<file path="config.mk">
export PLATFORM = ihp-sg13g2
export DESIGN_NAME = mul_div_unit_flat
export DESIGN_NICKNAME = d
export VERILOG_FILES = /design/src/rtl/mul_div_unit_if.sv /design/src/rtl/mul_div_unit.sv /design/src/flat_wrapper.sv
export SDC_FILE = /design/constraint.sdc
export NUM_CORES = 1
export LEC_CHECK = 0
export BUFFER_PORTS_ARGS = -buffer_cell sg13g2_buf_4
export CAP_MARGIN = 20
export CORE_MARGIN = 22
export CORE_UTILIZATION = 45
export CTS_CLUSTER_DIAMETER = 60
export DETAILED_ROUTE_END_ITERATION = 8
export GPL_TIMING_DRIVEN = 0
export HOLD_SLACK_MARGIN = 0.15
export SLEW_MARGIN = 0
export SYNTH_ARGS = -nofsm -noshare
export SYNTH_HDL_FRONTEND = slang
export SYNTH_SLANG_ARGS = --single-unit
</file>
<file path="constraint.sdc">
create_clock -name clk -period 4.1 [get_ports clk]
set_clock_uncertainty 0.15 [all_clocks]
set_input_delay 0.205 -clock clk [delete_from_list [all_inputs] [get_ports clk]]
set_output_delay 0.205 -clock clk [all_outputs]
set_load 0.01 [all_outputs]
</file>
<file path="src/rtl/mul_div_unit_if.sv">
// mdu_if: request/result bundle between the control unit and mul_div_unit
interface mdu_if #(parameter int WIDTH = 32);
  logic             Start;
  logic [1:0]       Op;
  logic [WIDTH-1:0] A;
  logic [WIDTH-1:0] B;
  logic             Busy;
  logic             Done;
  logic             DivZero;
  logic [WIDTH-1:0] HI;
  logic [WIDTH-1:0] LO;
  modport master (output Start, Op, A, B, input Busy, Done, DivZero, HI, LO);
  modport slave (input Start, Op, A, B, output Busy, Done, DivZero, HI, LO);
endinterface

</file>
<file path="src/rtl/mul_div_unit.sv">
// mul_div_unit: shift-add multiplier / restoring divider on one datapath; MDU_SIGNED_EN enables signed MULT/DIV via Op[0]
module mul_div_unit #(
  parameter int WIDTH = 32
) (
  input logic  clk,
  input logic  rst,
  mdu_if.slave bus
);
  localparam int CW = $clog2(WIDTH + 1);
  typedef enum logic [1:0] {IDLE, CALC, FIX} state_t;
  state_t             state_q, state_d;
  logic [CW-1:0]      cnt_q, cnt_d;
  logic               div_q, div_d, dz_q, dz_d;
  logic               busy_q, busy_d, done_q, done_d, divzero_q, divzero_d;
  logic [WIDTH-1:0]   b_q, b_d, acc_hi_q, acc_hi_d, acc_lo_q, acc_lo_d;
  logic [WIDTH-1:0]   hi_q, hi_d, lo_q, lo_d;
  logic [WIDTH-1:0]   mag_a, mag_b, r_fix, q_fix;
  logic [WIDTH:0]     mul_sum, div_diff;
  logic [2*WIDTH-1:0] prod;
  logic               accept;
  assign accept   = (state_q == IDLE) & bus.Start;
  assign mul_sum  = {1'b0, acc_hi_q} + (acc_lo_q[0] ? {1'b0, b_q} : '0);
  assign div_diff = {acc_hi_q, acc_lo_q[WIDTH-1]} - {1'b0, b_q};
`ifdef MDU_SIGNED_EN
  logic sa, sb, neg_p_q, neg_p_d, neg_r_q, neg_r_d;
  assign sa    = bus.Op[0] & bus.A[WIDTH-1];
  assign sb    = bus.Op[0] & bus.B[WIDTH-1];
  assign mag_a = sa ? -bus.A : bus.A;
  assign mag_b = sb ? -bus.B : bus.B;
  assign prod  = neg_p_q ? -{acc_hi_q, acc_lo_q} : {acc_hi_q, acc_lo_q};
  assign r_fix = neg_r_q ? -acc_hi_q : acc_hi_q;
  assign q_fix = neg_p_q ? -acc_lo_q : acc_lo_q;
  // Result/remainder sign flags, captured only when a request is accepted
  always_comb begin
    neg_p_d = accept ? sa ^ sb : neg_p_q;
    neg_r_d = accept ? sa : neg_r_q;
  end
  // Sign flag registers
  always_ff @(posedge clk or posedge rst) begin
    if (rst) begin
      neg_p_q <= 1'b0;
      neg_r_q <= 1'b0;
    end else begin
      neg_p_q <= neg_p_d;
      neg_r_q <= neg_r_d;
    end
  end
`else
  logic unused_op;
  assign unused_op = bus.Op[0];
  assign mag_a     = bus.A;
  assign mag_b     = bus.B;
  assign prod      = {acc_hi_q, acc_lo_q};
  assign r_fix     = acc_hi_q;
  assign q_fix     = acc_lo_q;
`endif
  // Next-state and datapath: latch on accept, iterate WIDTH times, then correct and publish
  always_comb begin
    state_d   = state_q;
    cnt_d     = cnt_q;
    div_d     = div_q;
    dz_d      = dz_q;
    b_d       = b_q;
    acc_hi_d  = acc_hi_q;
    acc_lo_d  = acc_lo_q;
    busy_d    = busy_q;
    hi_d      = hi_q;
    lo_d      = lo_q;
    done_d    = 1'b0;
    divzero_d = 1'b0;
    case (state_q)
      IDLE: if (bus.Start) begin
        state_d  = CALC;
        busy_d   = 1'b1;
        cnt_d    = '0;
        div_d    = bus.Op[1];
        dz_d     = bus.Op[1] & (bus.B == '0);
        b_d      = mag_b;
        acc_hi_d = '0;
        acc_lo_d = mag_a;
      end
      CALC: begin
        cnt_d    = cnt_q + 1'b1;
        acc_hi_d = div_q ? (div_diff[WIDTH] ? {acc_hi_q[WIDTH-2:0], acc_lo_q[WIDTH-1]} : div_diff[WIDTH-1:0])
                         : mul_sum[WIDTH:1];
        acc_lo_d = div_q ? {acc_lo_q[WIDTH-2:0], ~div_diff[WIDTH]} : {mul_sum[0], acc_lo_q[WIDTH-1:1]};
        state_d  = (cnt_q == CW'(WIDTH - 1)) ? FIX : CALC;
      end
      FIX: begin
        state_d      = IDLE;
        busy_d       = 1'b0;
        done_d       = 1'b1;
        divzero_d    = dz_q;
        {hi_d, lo_d} = div_q ? {r_fix, (dz_q ? {WIDTH{1'b1}} : q_fix)} : prod;
      end
      default: state_d = IDLE;
    endcase
  end
  // State and output registers; reset aborts any op in flight
  always_ff @(posedge clk or posedge rst) begin
    if (rst) begin
      state_q   <= IDLE;
      cnt_q     <= '0;
      div_q     <= 1'b0;
      dz_q      <= 1'b0;
      b_q       <= '0;
      acc_hi_q  <= '0;
      acc_lo_q  <= '0;
      busy_q    <= 1'b0;
      done_q    <= 1'b0;
      divzero_q <= 1'b0;
      hi_q      <= '0;
      lo_q      <= '0;
    end else begin
      state_q   <= state_d;
      cnt_q     <= cnt_d;
      div_q     <= div_d;
      dz_q      <= dz_d;
      b_q       <= b_d;
      acc_hi_q  <= acc_hi_d;
      acc_lo_q  <= acc_lo_d;
      busy_q    <= busy_d;
      done_q    <= done_d;
      divzero_q <= divzero_d;
      hi_q      <= hi_d;
      lo_q      <= lo_d;
    end
  end
  assign bus.Busy    = busy_q;
  assign bus.Done    = done_q;
  assign bus.DivZero = divzero_q;
  assign bus.HI      = hi_q;
  assign bus.LO      = lo_q;
endmodule

</file>
<file path="src/flat_wrapper.sv">
// flat-port wrapper written by rule: the top's interface ports become plain ports
module mul_div_unit_flat 
#(
  parameter int WIDTH = 32
)
  (clk, rst, bus_Start, bus_Op, bus_A, bus_B, bus_Busy, bus_Done, bus_DivZero, bus_HI, bus_LO);
  mdu_if #(.WIDTH(WIDTH)) bus_i ();
  input logic clk;
  input logic rst;
  input wire logic [$bits(bus_i.Start)-1:0] bus_Start;
  input wire logic [$bits(bus_i.Op)-1:0] bus_Op;
  input wire logic [$bits(bus_i.A)-1:0] bus_A;
  input wire logic [$bits(bus_i.B)-1:0] bus_B;
  output wire logic [$bits(bus_i.Busy)-1:0] bus_Busy;
  output wire logic [$bits(bus_i.Done)-1:0] bus_Done;
  output wire logic [$bits(bus_i.DivZero)-1:0] bus_DivZero;
  output wire logic [$bits(bus_i.HI)-1:0] bus_HI;
  output wire logic [$bits(bus_i.LO)-1:0] bus_LO;
  assign bus_i.Start = bus_Start;
  assign bus_i.Op = bus_Op;
  assign bus_i.A = bus_A;
  assign bus_i.B = bus_B;
  assign bus_Busy = bus_i.Busy;
  assign bus_Done = bus_i.Done;
  assign bus_DivZero = bus_i.DivZero;
  assign bus_HI = bus_i.HI;
  assign bus_LO = bus_i.LO;
  mul_div_unit #(.WIDTH(WIDTH)) u_core (.clk(clk), .rst(rst), .bus(bus_i));
endmodule
</file>
==> out/qor.txt, run 1 <==
Outcome: finished, violations left
Failing checks: max-fanout violations
Tcrit/Tclk final: 0.931
MaxCap Viol Count: 0
Post-synth top area share: 0.396
Vias: 13100
Io pins: 136
Antenna Violating Nets Remaining: 0
Syn_area_per_cell: 13.7 um^2
Arr. time, crit path: 3.92 ns
Simple-gate share of the synthesized area: 0.206
Die width: 262 um
Global-route wire length before repair: 92.5 mm
Final setup margin: 0.281 ns
Share of cells above drive strength 1: 0.107
Critical Path End Type: flop
TritonCTS Buffers: 49
Final setup vio count: 0
Hold Path Class: flop to flop
Crit Path Max Fanout: 8
Die Y: 262 um
WL per Instance: 30.9 um
Setup Crit Path Kind: flop to flop
Tapcells: 0
RSZ-0062 raised after global routing: no
Antenna diode count: 0
Maximum clock rate: 0.262 GHz
Initial Util: 0.456
Pins Over Slew Limit: 0
Gpl congestion: 0.559
Mux cell area share after synthesis: 0.0280
Non-filler cells, final: 1982
H-Tree Depth: 5
Synth warn: 1
Largest area contributor in the netlist: dfrbpq_1
Pleak: 1420 nW
Routed vias/inst: 6.59
CTS tree: built
Pwr dens: 380 mW/mm^2
R2r endpoint: u_core.acc_hi_q[1]
Clock transition at the registers of the reported paths: 0.03 ns
Aggregate global-route resource usage: 0.117
Worst path required time: 4.20 ns
Synth area leaders: dfrbpq_1 40%, o21ai_1 8.6%, nand2_1 6.4%
Placed cells: 1823
CP startpoint kind: flop
Tmin final: 3.82 ns
Core Footprint: 0.0470 mm^2
Register area share after synthesis: 0.396
Largest family of logic cells by synthesized area: compound AO/OA/AOI/OAI gates
Tightest Pin Transition: 0.413 ns
CTS Sinks: 173
Slew Limit Headroom: 0.835
Mapped Cells: 1558
Pin count of the biggest net entering global routing: 17
Post-synthesis xor/xnor area fraction: 0.0752
Deepest clock path buffer count: 3
Peak supply drop: 10.4 mV
Post-synthesis compound-gate area fraction: 0.210
Final Hold Viols: 0
Max-fanout violation count: 1
Syn_nets: 1627
Routed WL: 61.3 mm
Worst Hold Path EP: u_core.bus.HI[0]
R2r startpoint: u_core.acc_lo_q[0]
R2r setup slk: 0.28 ns
Worst Hold Launch: u_core.bus.HI[0]
HPWL Detailed: 47.5 mm
Rows: 57
Total grt overflow: 0
CTS root buf: buf_8
Worst-Skew Late Latency: 0.38 ns
Post-route DRC: 0
Hold Path Cell Cnt: 2
Vias in the first global route: 12700
Yosys reg bits: 173
Cell Area, Synth: 0.0214 mm^2
Port bufs: 133
DIE AREA: 0.0687 mm^2
Distinct cell type count of the synthesized netlist: 35
Initial antenna violation count: 0
DR iter-0 viols: 946
Layout Area Growth over Synthesis: 28.1%
Final net count: 2040
R2R depth: 20
Placement Setup Slack: -0.0154 ns
DRT Pass-1 Iters: 5
sequential cells by signal, summed over array words and instances (netlist names), 2 cells and up:
signal           flops
u_core.acc_hi_q     32
u_core.cnt_q         6
u_core.acc_lo_q     32
u_core.state_q       2
u_core.bus.HI       32
u_core.b_q          32
u_core.bus.LO       32
layout make-up:
class / instances / area, um^2
Buffer: 147 / 1170
Clock buffer: 49 / 1500
Multi-Input combinational cell: 1118 / 11100
Clock inverter: 13 / 70.8
Inverter: 120 / 653
Timing Repair Buffer: 362 / 4450
Fill cell: 2509 / 19500
Sequential cell: 173 / 8480
report_power, final:
part	total, W	switching [W]	internal (W)
clock network	0.00177	0.000602	0.00117
logic	0.00540	0.00318	0.00222
registers	0.00325	0.000185	0.00307
total	0.0104	0.00397	0.00645
worst max-delay path: stages, from the launching register on:
cell,delay (ns)
dfrbpq_1,0.18
buf_2,0.08
buf_1,0.19
buf_2,0.15
buf_1,0.21
buf_1,0.18
buf_1,0.24
buf_1,0.18
buf_2,0.19
buf_1,0.16
buf_1,0.25
buf_1,0.20
buf_2,0.19
buf_1,0.16
buf_1,0.26
buf_1,0.16
buf_2,0.18
nand3_1,0.11
xnor2_1,0.11
a22oi_1,0.10
o21ai_1,0.07
layer usage:
| layer | vias up | share of wire | global-route usage | routed length, um |
|---|---|---|---|---|
| Metal4 | 11 | 0.080 | 0.0136 | 4890 |
| Metal2 | 6139 | 0.49 | 0.291 | 30300 |
| Metal3 | 633 | 0.42 | 0.176 | 26000 |
| Metal5 | - | 0.0016 | 0.000503 | 101 |
| Metal1 | 6288 | - | - | - |
worst max path at each step:
| stage | slack, ns | endpoint | from |
|---|---|---|---|
| after floorplan | 0.60 | u_core.acc_hi_q[0] | rst |
| after global placement | -0.78 | u_core.acc_hi_q[18] | rst |
| after detailed placement | -0.02 | u_core.acc_hi_q[1] | u_core.b_q[0] |
| after CTS | 0.04 | u_core.acc_hi_q[27] | u_core.acc_lo_q[0] |
| after global routing | 0.05 | u_core.acc_hi_q[19] | u_core.acc_hi_q[8] |
| final | 0.28 | u_core.acc_hi_q[1] | u_core.acc_lo_q[0] |
cell families (layout without fill, tap and decap cells):
family	count (synthesis)	in the layout
buffers and inverters	267	691
AOI/OAI and AO/OA	453	453
DFF	173	173
and+or+nand+nor	521	521
muxes	33	33
xor gates and xnor gates	111	111
cells in the final DEF (no fill, tap or decap):
cell type      instances
buf_1                260
o21ai_1              204
nand2_1              188
dfrbpq_1             173
buf_4                137
inv_1                133
a22oi_1              119
nor2_1                94
dlygate4sd3_1         93
a21oi_1               92
xnor2_1               84
nand3_1               50
nor2b_1               47
buf_8                 37
mux2_1                33
xor2_1                27
nor3_1                26
and2_1                25
nand2b_1              22
a221oi_1              20
a21o_1                16
buf_16                16
buf_2                 15
nor4_1                14
or2_1                 12
nand4_1               11
and3_1                10
nand3b_1               6
or4_1                  4
or3_1                  4
and4_1                 2
a21oi_2                2
nor3_2                 2
nor2b_2                1
and3_2                 1
or4_2                  1
nor4_2                 1
synth_stat cells, drive strengths merged:
master and instances:
o21ai 204, nor2b 48, or4 5, xnor2 84, inv 120, mux2 33
nand2b 22, nand3b 6, a21o 16, and4 2, and2 25, nor4 15
xor2 27, or2 12, a22oi 119, a221oi 20, nand3 50, nand4 11
buf 147, dfrbpq 173, and3 11, nor3 28, a21oi 94, nand2 188
nor2 94, or3 4
through the flow:
| step | hold WS (ns) | total power [W] | cell area [um^2] | TNS (ns) | util |
|---|---|---|---|---|---|
| detailed placement | 0.129 | 0.00835 | 24300 | -0.0226 | 0.518 |
| CTS | 0.150 | 0.0103 | 27400 | 0 | 0.584 |
| global route | 0.156 | 0.0110 | 27400 | 0 | 0.585 |
| global placement | 0.125 | 0.00808 | 23300 | -120.98 | 0.497 |
| finish | 0.147 | 0.0104 | 27400 | 0 | 0.585 |
| floorplan | 0.116 | 0.00698 | 21400 | 0 | - |
what timing repair did:
action	CTS	global route
pin swaps	0	2
endpoints found under the setup margin	8	16
endpoints found under the hold margin	83	0
resized for setup	1	4
setup buffers	0	4
hold buffers	93	0
Power figures use the tool's default switching activity.
==> run 2: changes to the inputs <==
- SETUP_SLACK_MARGIN: unset -> 0.4
==> run 2 against run 1 <==
  * Global-route usage about the same
  * Total power is 0.67% higher
  * Non-clock buffer count grew 5
  * Sequential share of layout area decreased by 0.090 points
  * Maximum frequency is 10% higher
  * Largest power group unchanged
  * The run still ends with max-fanout violations unresolved
  * Die area unchanged
==> out/qor.txt, run 2 (synthesis results as in run 1) <==
Outcome: finished, violations left
Failing checks: max-fanout violations
Peak supply drop: 10.5 mV
Final net count: 2045
Routed vias/inst: 6.60
DIE AREA: 0.0687 mm^2
Io pins: 136
Fillers: 2510
DR iter-0 viols: 933
H-Tree Depth: 5
CTS tree: built
Initial antenna violation count: 0
Most frequent CP cell: o21ai_1
Crit Path Max Fanout: 8
Worst-Skew Late Latency: 0.38 ns
Antenna Violating Nets Remaining: 0
Slew Limit Headroom: 0.834
Setup Crit Path Kind: flop to flop
Tmin final: 3.47 ns
CTS root buf: buf_8
Hold Path Class: flop to flop
Share of cells above drive strength 1: 0.112
Deepest clock path buffer count: 3
Final TNS setup: 0 ns
CP startpoint kind: flop
Worst path buffer plus inverter count: 8
Initial Util: 0.456
Gpl congestion: 0.559
Internal: 0.00650 W
Cell area after layout: 0.0275 mm^2
Net Sw Frac: 0.380
Net Sw Power: 0.00399 W
Pins Over Slew Limit: 0
Port bufs: 133
Die Y: 262 um
Rows: 57
CTS Sinks: 173
Arr. time, crit path: 3.55 ns
Vias in the first global route: 12800
Layout Area Growth over Synthesis: 28.5%
Slowest Stage Delay on Critical Path: 0.23 ns
Aggregate global-route resource usage: 0.117
Pwr Total: 0.0105 W
Tcrit/Tclk final: 0.846
Routed WL: 61.5 mm
Critical-path cell list: buf_1 -> buf_1 -> nand2b_1 -> o21ai_1 -> a21oi_1 -> o21ai_1 -> a221oi_1 -> buf_2 -> and2_1 -> a221oi_1 -> o21ai_1 -> o21ai_1 -> nand4_1 -> and3_1 -> buf_4 -> o21ai_1 -> and3_2 -> buf_8 -> buf_8 -> buf_8 -> buf_4 -> nand2_1 -> xnor2_1 -> o21ai_1
Sequential power share: 0.310
Combinational share of power: 0.521
Tightest Pin Transition: 0.416 ns
Placement Setup Slack: -0.0154 ns
Most frequent cells in the layout: 257 x buf_1, 204 x o21ai_1, 188 x nand2_1, 173 x dfrbpq_1, 137 x buf_4
Pin count of the biggest net entering global routing: 17
Max-fanout violation count: 1
Total grt overflow: 0
Clock transition at the registers of the reported paths: 0.03 ns
HPWL Detailed: 47.5 mm
TritonCTS Buffers: 49
Core Footprint: 0.0470 mm^2
Critical Path End Type: flop
DRT Pass-1 Iters: 5
Post-route DRC: 0
Global-route wire length before repair: 92.7 mm
RSZ-0062 raised after global routing: no
CP top delay family: compound AO/OA/AOI/OAI gates
Worst path required time: 4.18 ns
Maximum clock rate: 0.288 GHz
Tapcells: 0
Clock Power Share: 0.169
Final setup vio count: 0
Die width: 262 um
Antenna diode count: 0
Pleak: 1420 nW
Leading cell type in the layout, fill and taps excluded: buf_1
Final Hold Viols: 0
Fin Hold WS: 0.147 ns
Crit path max-delay cell type: o21ai_1
WL per Instance: 30.9 um
Dpl cell area: 0.0243 mm^2
Pwr dens: 381 mW/mm^2
MaxCap Viol Count: 0
Vias: 13100
Final setup margin: 0.630 ns
-- run 2: final cells by class --
cell class | count | area (um^2) | area share
sequential | 173 | 8480 | 0.308
buffer | 147 | 1170 | 0.0426
clock buffer | 49 | 1500 | 0.0546
clock inverter | 13 | 70.8 | 0.00257
inverter | 120 | 653 | 0.0237
multi-input combinational | 1118 | 11100 | 0.404
timing repair buffer | 367 | 4520 | 0.164
-- run 2: power by group through the flow --
| stage | sequential [W] | combinational, W | clock (W) |
|---|---|---|---|
| 2_1_floorplan | 0.00324 | 0.00374 | 0 |
| 3_3_place_gp | 0.00329 | 0.00479 | 0 |
| 3_5_place_dp | 0.00327 | 0.00509 | 0 |
| 4_1_cts | 0.00325 | 0.00529 | 0.00178 |
| 5_1_grt | 0.00329 | 0.00597 | 0.00186 |
| 6_report | 0.00325 | 0.00546 | 0.00177 |
-- run 2: worst paths after layout --
path | start | slack (ns) | depth (start not counted) | endpoint
hold reg to reg | u_core.bus.HI[0] | 0.15 | 2 | u_core.bus.HI[0]
max in group asynchronous | rst | 2.82 | 6 | u_core.acc_lo_q[5]
setup / recovery | u_core.acc_hi_q[15] | 0.63 | 24 | u_core.acc_hi_q[19]
setup reg to reg | u_core.acc_hi_q[15] | 0.63 | 24 | u_core.acc_hi_q[19]
min in group asynchronous | rst | 0.25 | 4 | u_core.bus.LO[7]
hold / removal | u_core.bus.HI[0] | 0.15 | 2 | u_core.bus.HI[0]
-- run 2: worst min-delay path: stages, from the launching register on --
cell and delay [ns]:
dfrbpq_1 0.18, nand2_1 0.04, o21ai_1 0.04
-- run 2: repair_timing --
item / 4_1_cts / 5_1_grt
endpoints found under the hold margin: 83 / 0
setup buffers: 4 / 5
cloned: 0 / 0
resized for setup: 6 / 12
setup endpoints to repair: 33 / 29
hold buffers: 93 / 0
pin swaps: 4 / 7
-- run 2: metal layers --
metal / track usage / up-vias / routed length (um)
Metal1: - / 6301 / -
Metal2: 0.292 / 6138 / 30300
Metal3: 0.176 / 664 / 26000
Metal4: 0.0138 / 19 / 5060
Metal5: 0.000503 / - / 172
-- run 2: stage by stage --
stage                     std cells   util
after floorplan                1558      -
after global placement         1691  0.497
after detailed placement       1823  0.518
after CTS                      1982  0.584
after global routing           1987  0.586
final                          1987  0.586
==> run 3: changes to the inputs <==
- ABC_AREA: unset -> 1
- PLACE_DENSITY: unset -> 0.67
- clock period: 4.1 -> 3.1 ns (I/O delays scaled with it)
==> run 3 against run 2 <==
  * The run ends with max-fanout violations, negative setup slack unresolved
  * Critical path depth rose by 30
  * Area after synthesis fell by 7.9%
  * Sequential share of layout area fell by 0.42 points
  * Utilization is 5.6 points higher
  * Maximum frequency fell by 21%
  * Flip-flop and latch count unchanged
  * Critical endpoint is now u_core.acc_hi_q[8]
  * Largest cell class unchanged
==> out/qor.txt, run 3 <==
Pins Over Slew Limit: 0
Io pins: 136
Mapped Cells: 1479
Layout Area Growth over Synthesis: 41.6%
Aggregate global-route resource usage: 0.117
Global-route wire length before repair: 87.7 mm
Tightest Pin Transition: 0.362 ns
Synth cell count leaders: 276 x nand2_1, 178 x a21oi_1, 173 x dfrbpq_1
Tcrit/Tclk final: 1.42
Most frequent cell after synthesis: nand2_1
Rows: 55
Post-route DRC: 0
Final Hold Viols: 0
WL per Instance: 27.4 um
CTS Sinks: 173
HPWL Detailed: 40.0 mm
Crit path max-delay cell type: dfrbpq_2
Initial Util: 0.454
Worst path buffer plus inverter count: 39
Final setup vio count: 33
CP startpoint kind: flop
Vias in the first global route: 12700
Critical Path End Type: flop
Reg area: 0.00848 mm^2
CTS root buf: buf_8
Pin count of the biggest net entering global routing: 17
Total grt overflow: 0
Routed WL: 58.6 mm
Syn_nets: 1548
Port bufs: 134
Distinct cell type count of the synthesized netlist: 27
DIE AREA: 0.0642 mm^2
Fin Hold WS: 0.153 ns
Primary FF master, synth: dfrbpq_1
Final net count: 2198
Dpl cell area: 0.0224 mm^2
Slew Limit Headroom: 0.856
Worst path required time: 3.21 ns
Placement Setup Slack: -0.831 ns
Vias: 13100
Share of cells above drive strength 1: 0.172
Yosys reg bits: 173
Largest area contributor in the netlist: dfrbpq_1
DRT Pass-1 Iters: 6
Worst-Skew Late Latency: 0.38 ns
Core Footprint: 0.0435 mm^2
Cell area after layout: 0.0279 mm^2
Failing checks: max-fanout violations, negative setup slack
Outcome: finished, violations left
Antenna Violating Nets Remaining: 0
Register area share after synthesis: 0.430
Tmin final: 4.39 ns
Post-synth top area share: 0.430
Final TNS setup: -30.73 ns
H-Tree Depth: 5
Arr. time, crit path: 4.51 ns
CP top delay family: buffers and inverters
Multi-input gate area: 0.00981 mm^2
Syn_area_per_cell: 13.3 um^2
Leading cell type in the layout, fill and taps excluded: buf_1
Antenna diode count: 0
Die Y: 253 um
Clock transition at the registers of the reported paths: 0.03 ns
CTS tree: built
DR iter-0 viols: 995
Die width: 253 um
Slowest Stage Delay on Critical Path: 0.19 ns
TritonCTS Buffers: 49
Synth warn: 1
Tapcells: 0
Deepest clock path buffer count: 3
Most frequent cells in the layout: 410 x buf_1, 261 x nand2_1, 176 x a21oi_1, 169 x dfrbpq_1, 143 x inv_1
Final setup margin: -1.29 ns
Routed vias/inst: 6.12
Gpl congestion: 0.508
Cell Area, Synth: 0.0197 mm^2
MaxCap Viol Count: 0
Max-fanout violation count: 1
RSZ-0062 raised after global routing: yes
Synth area leaders: dfrbpq_1 43%, nand2_1 10%, a21oi_1 8.2%
Fillers: 2238
Hold Path Class: flop to flop
Setup Crit Path Kind: flop to flop
Maximum clock rate: 0.228 GHz
Most frequent CP cell: buf_1
Initial antenna violation count: 0
Crit Path Max Fanout: 3
[run 3: changes by cell type after synthesis, moves of 33 or more]
| cell | delta |
|---|---|
| o21ai_1 | -114 |
| nand2_1 | +88 |
| a21oi_1 | +86 |
| nand2_2 | +75 |
| buf_1 | -67 |
| a22oi_1 | -57 |
| xnor2_1 | -53 |
| nand3_1 | +46 |
| mux2_1 | -33 |
[run 3: kinds of logic (layout without fill, tap and decap cells)]
logic type | count (synthesis) | in the layout | synth area share
and+or+nand+nor | 673 | 673 | 0.282
AOI/OAI and AO/OA | 364 | 364 | 0.179
buffers and inverters | 227 | 888 | 0.0783
DFF | 173 | 173 | 0.430
xor gates and xnor gates | 42 | 42 | 0.0309
[run 3: layout make-up]
cell class | count | share of cell area
Sequential cell | 173 | 0.304
Inverter | 138 | 0.0282
Clock inverter | 13 | 0.00253
Buffer | 89 | 0.0313
Timing Repair Buffer | 599 | 0.230
Clock buffer | 49 | 0.0538
Multi-Input combinational cell | 1079 | 0.351
[run 3: path summary, 6_finish.rpt]
kind,start,endpoint,slack [ns],cells past startpoint
max reg2reg,u_core.b_q[1],u_core.acc_hi_q[8],-1.29,54
max in group asynchronous,rst,u_core.bus.Busy,1.83,6
min,u_core.bus.HI[23],u_core.bus.HI[23],0.15,2
min reg2reg,u_core.bus.HI[23],u_core.bus.HI[23],0.15,2
max,u_core.b_q[1],u_core.acc_hi_q[8],-1.29,54
min in group asynchronous,rst,u_core.acc_hi_q[27],0.16,4
[run 3: routing by layer]
metal	up-vias	track usage	wire (um)
Metal1	6313	-	-
Metal4	23	0.0102	5050
Metal3	729	0.184	25300
Metal5	-	0	124
Metal2	6036	0.286	28200
[run 3: what timing repair did]
action                                  4_1_cts  5_1_grt
endpoints found under the hold margin        71        1
resized for setup                            73       32
hold buffers                                 74        1
setup buffers                               244       45
pin swaps                                    28        6
endpoints found under the setup margin       33       33
[run 3: worst register-to-register path: cells and delay by family, from the launching register on]
kind	cells	stage delay [ns]
AND/OR/NAND/NOR	13	0.86
buffers and inverters	39	2.84
AO/OA/AOI/OAI	2	0.26
flip-flops	1	0.19
[run 3: stage by stage]
step	util	cells
2_1_floorplan	-	1479
3_3_place_gp	0.498	1613
3_5_place_dp	0.515	1714
4_1_cts	0.633	2094
5_1_grt	0.642	2140
6_report	0.642	2140
Power of run 3 is not shown: default switching activity piles up to over one toggle a cycle in this logic, so the estimate is an artifact.
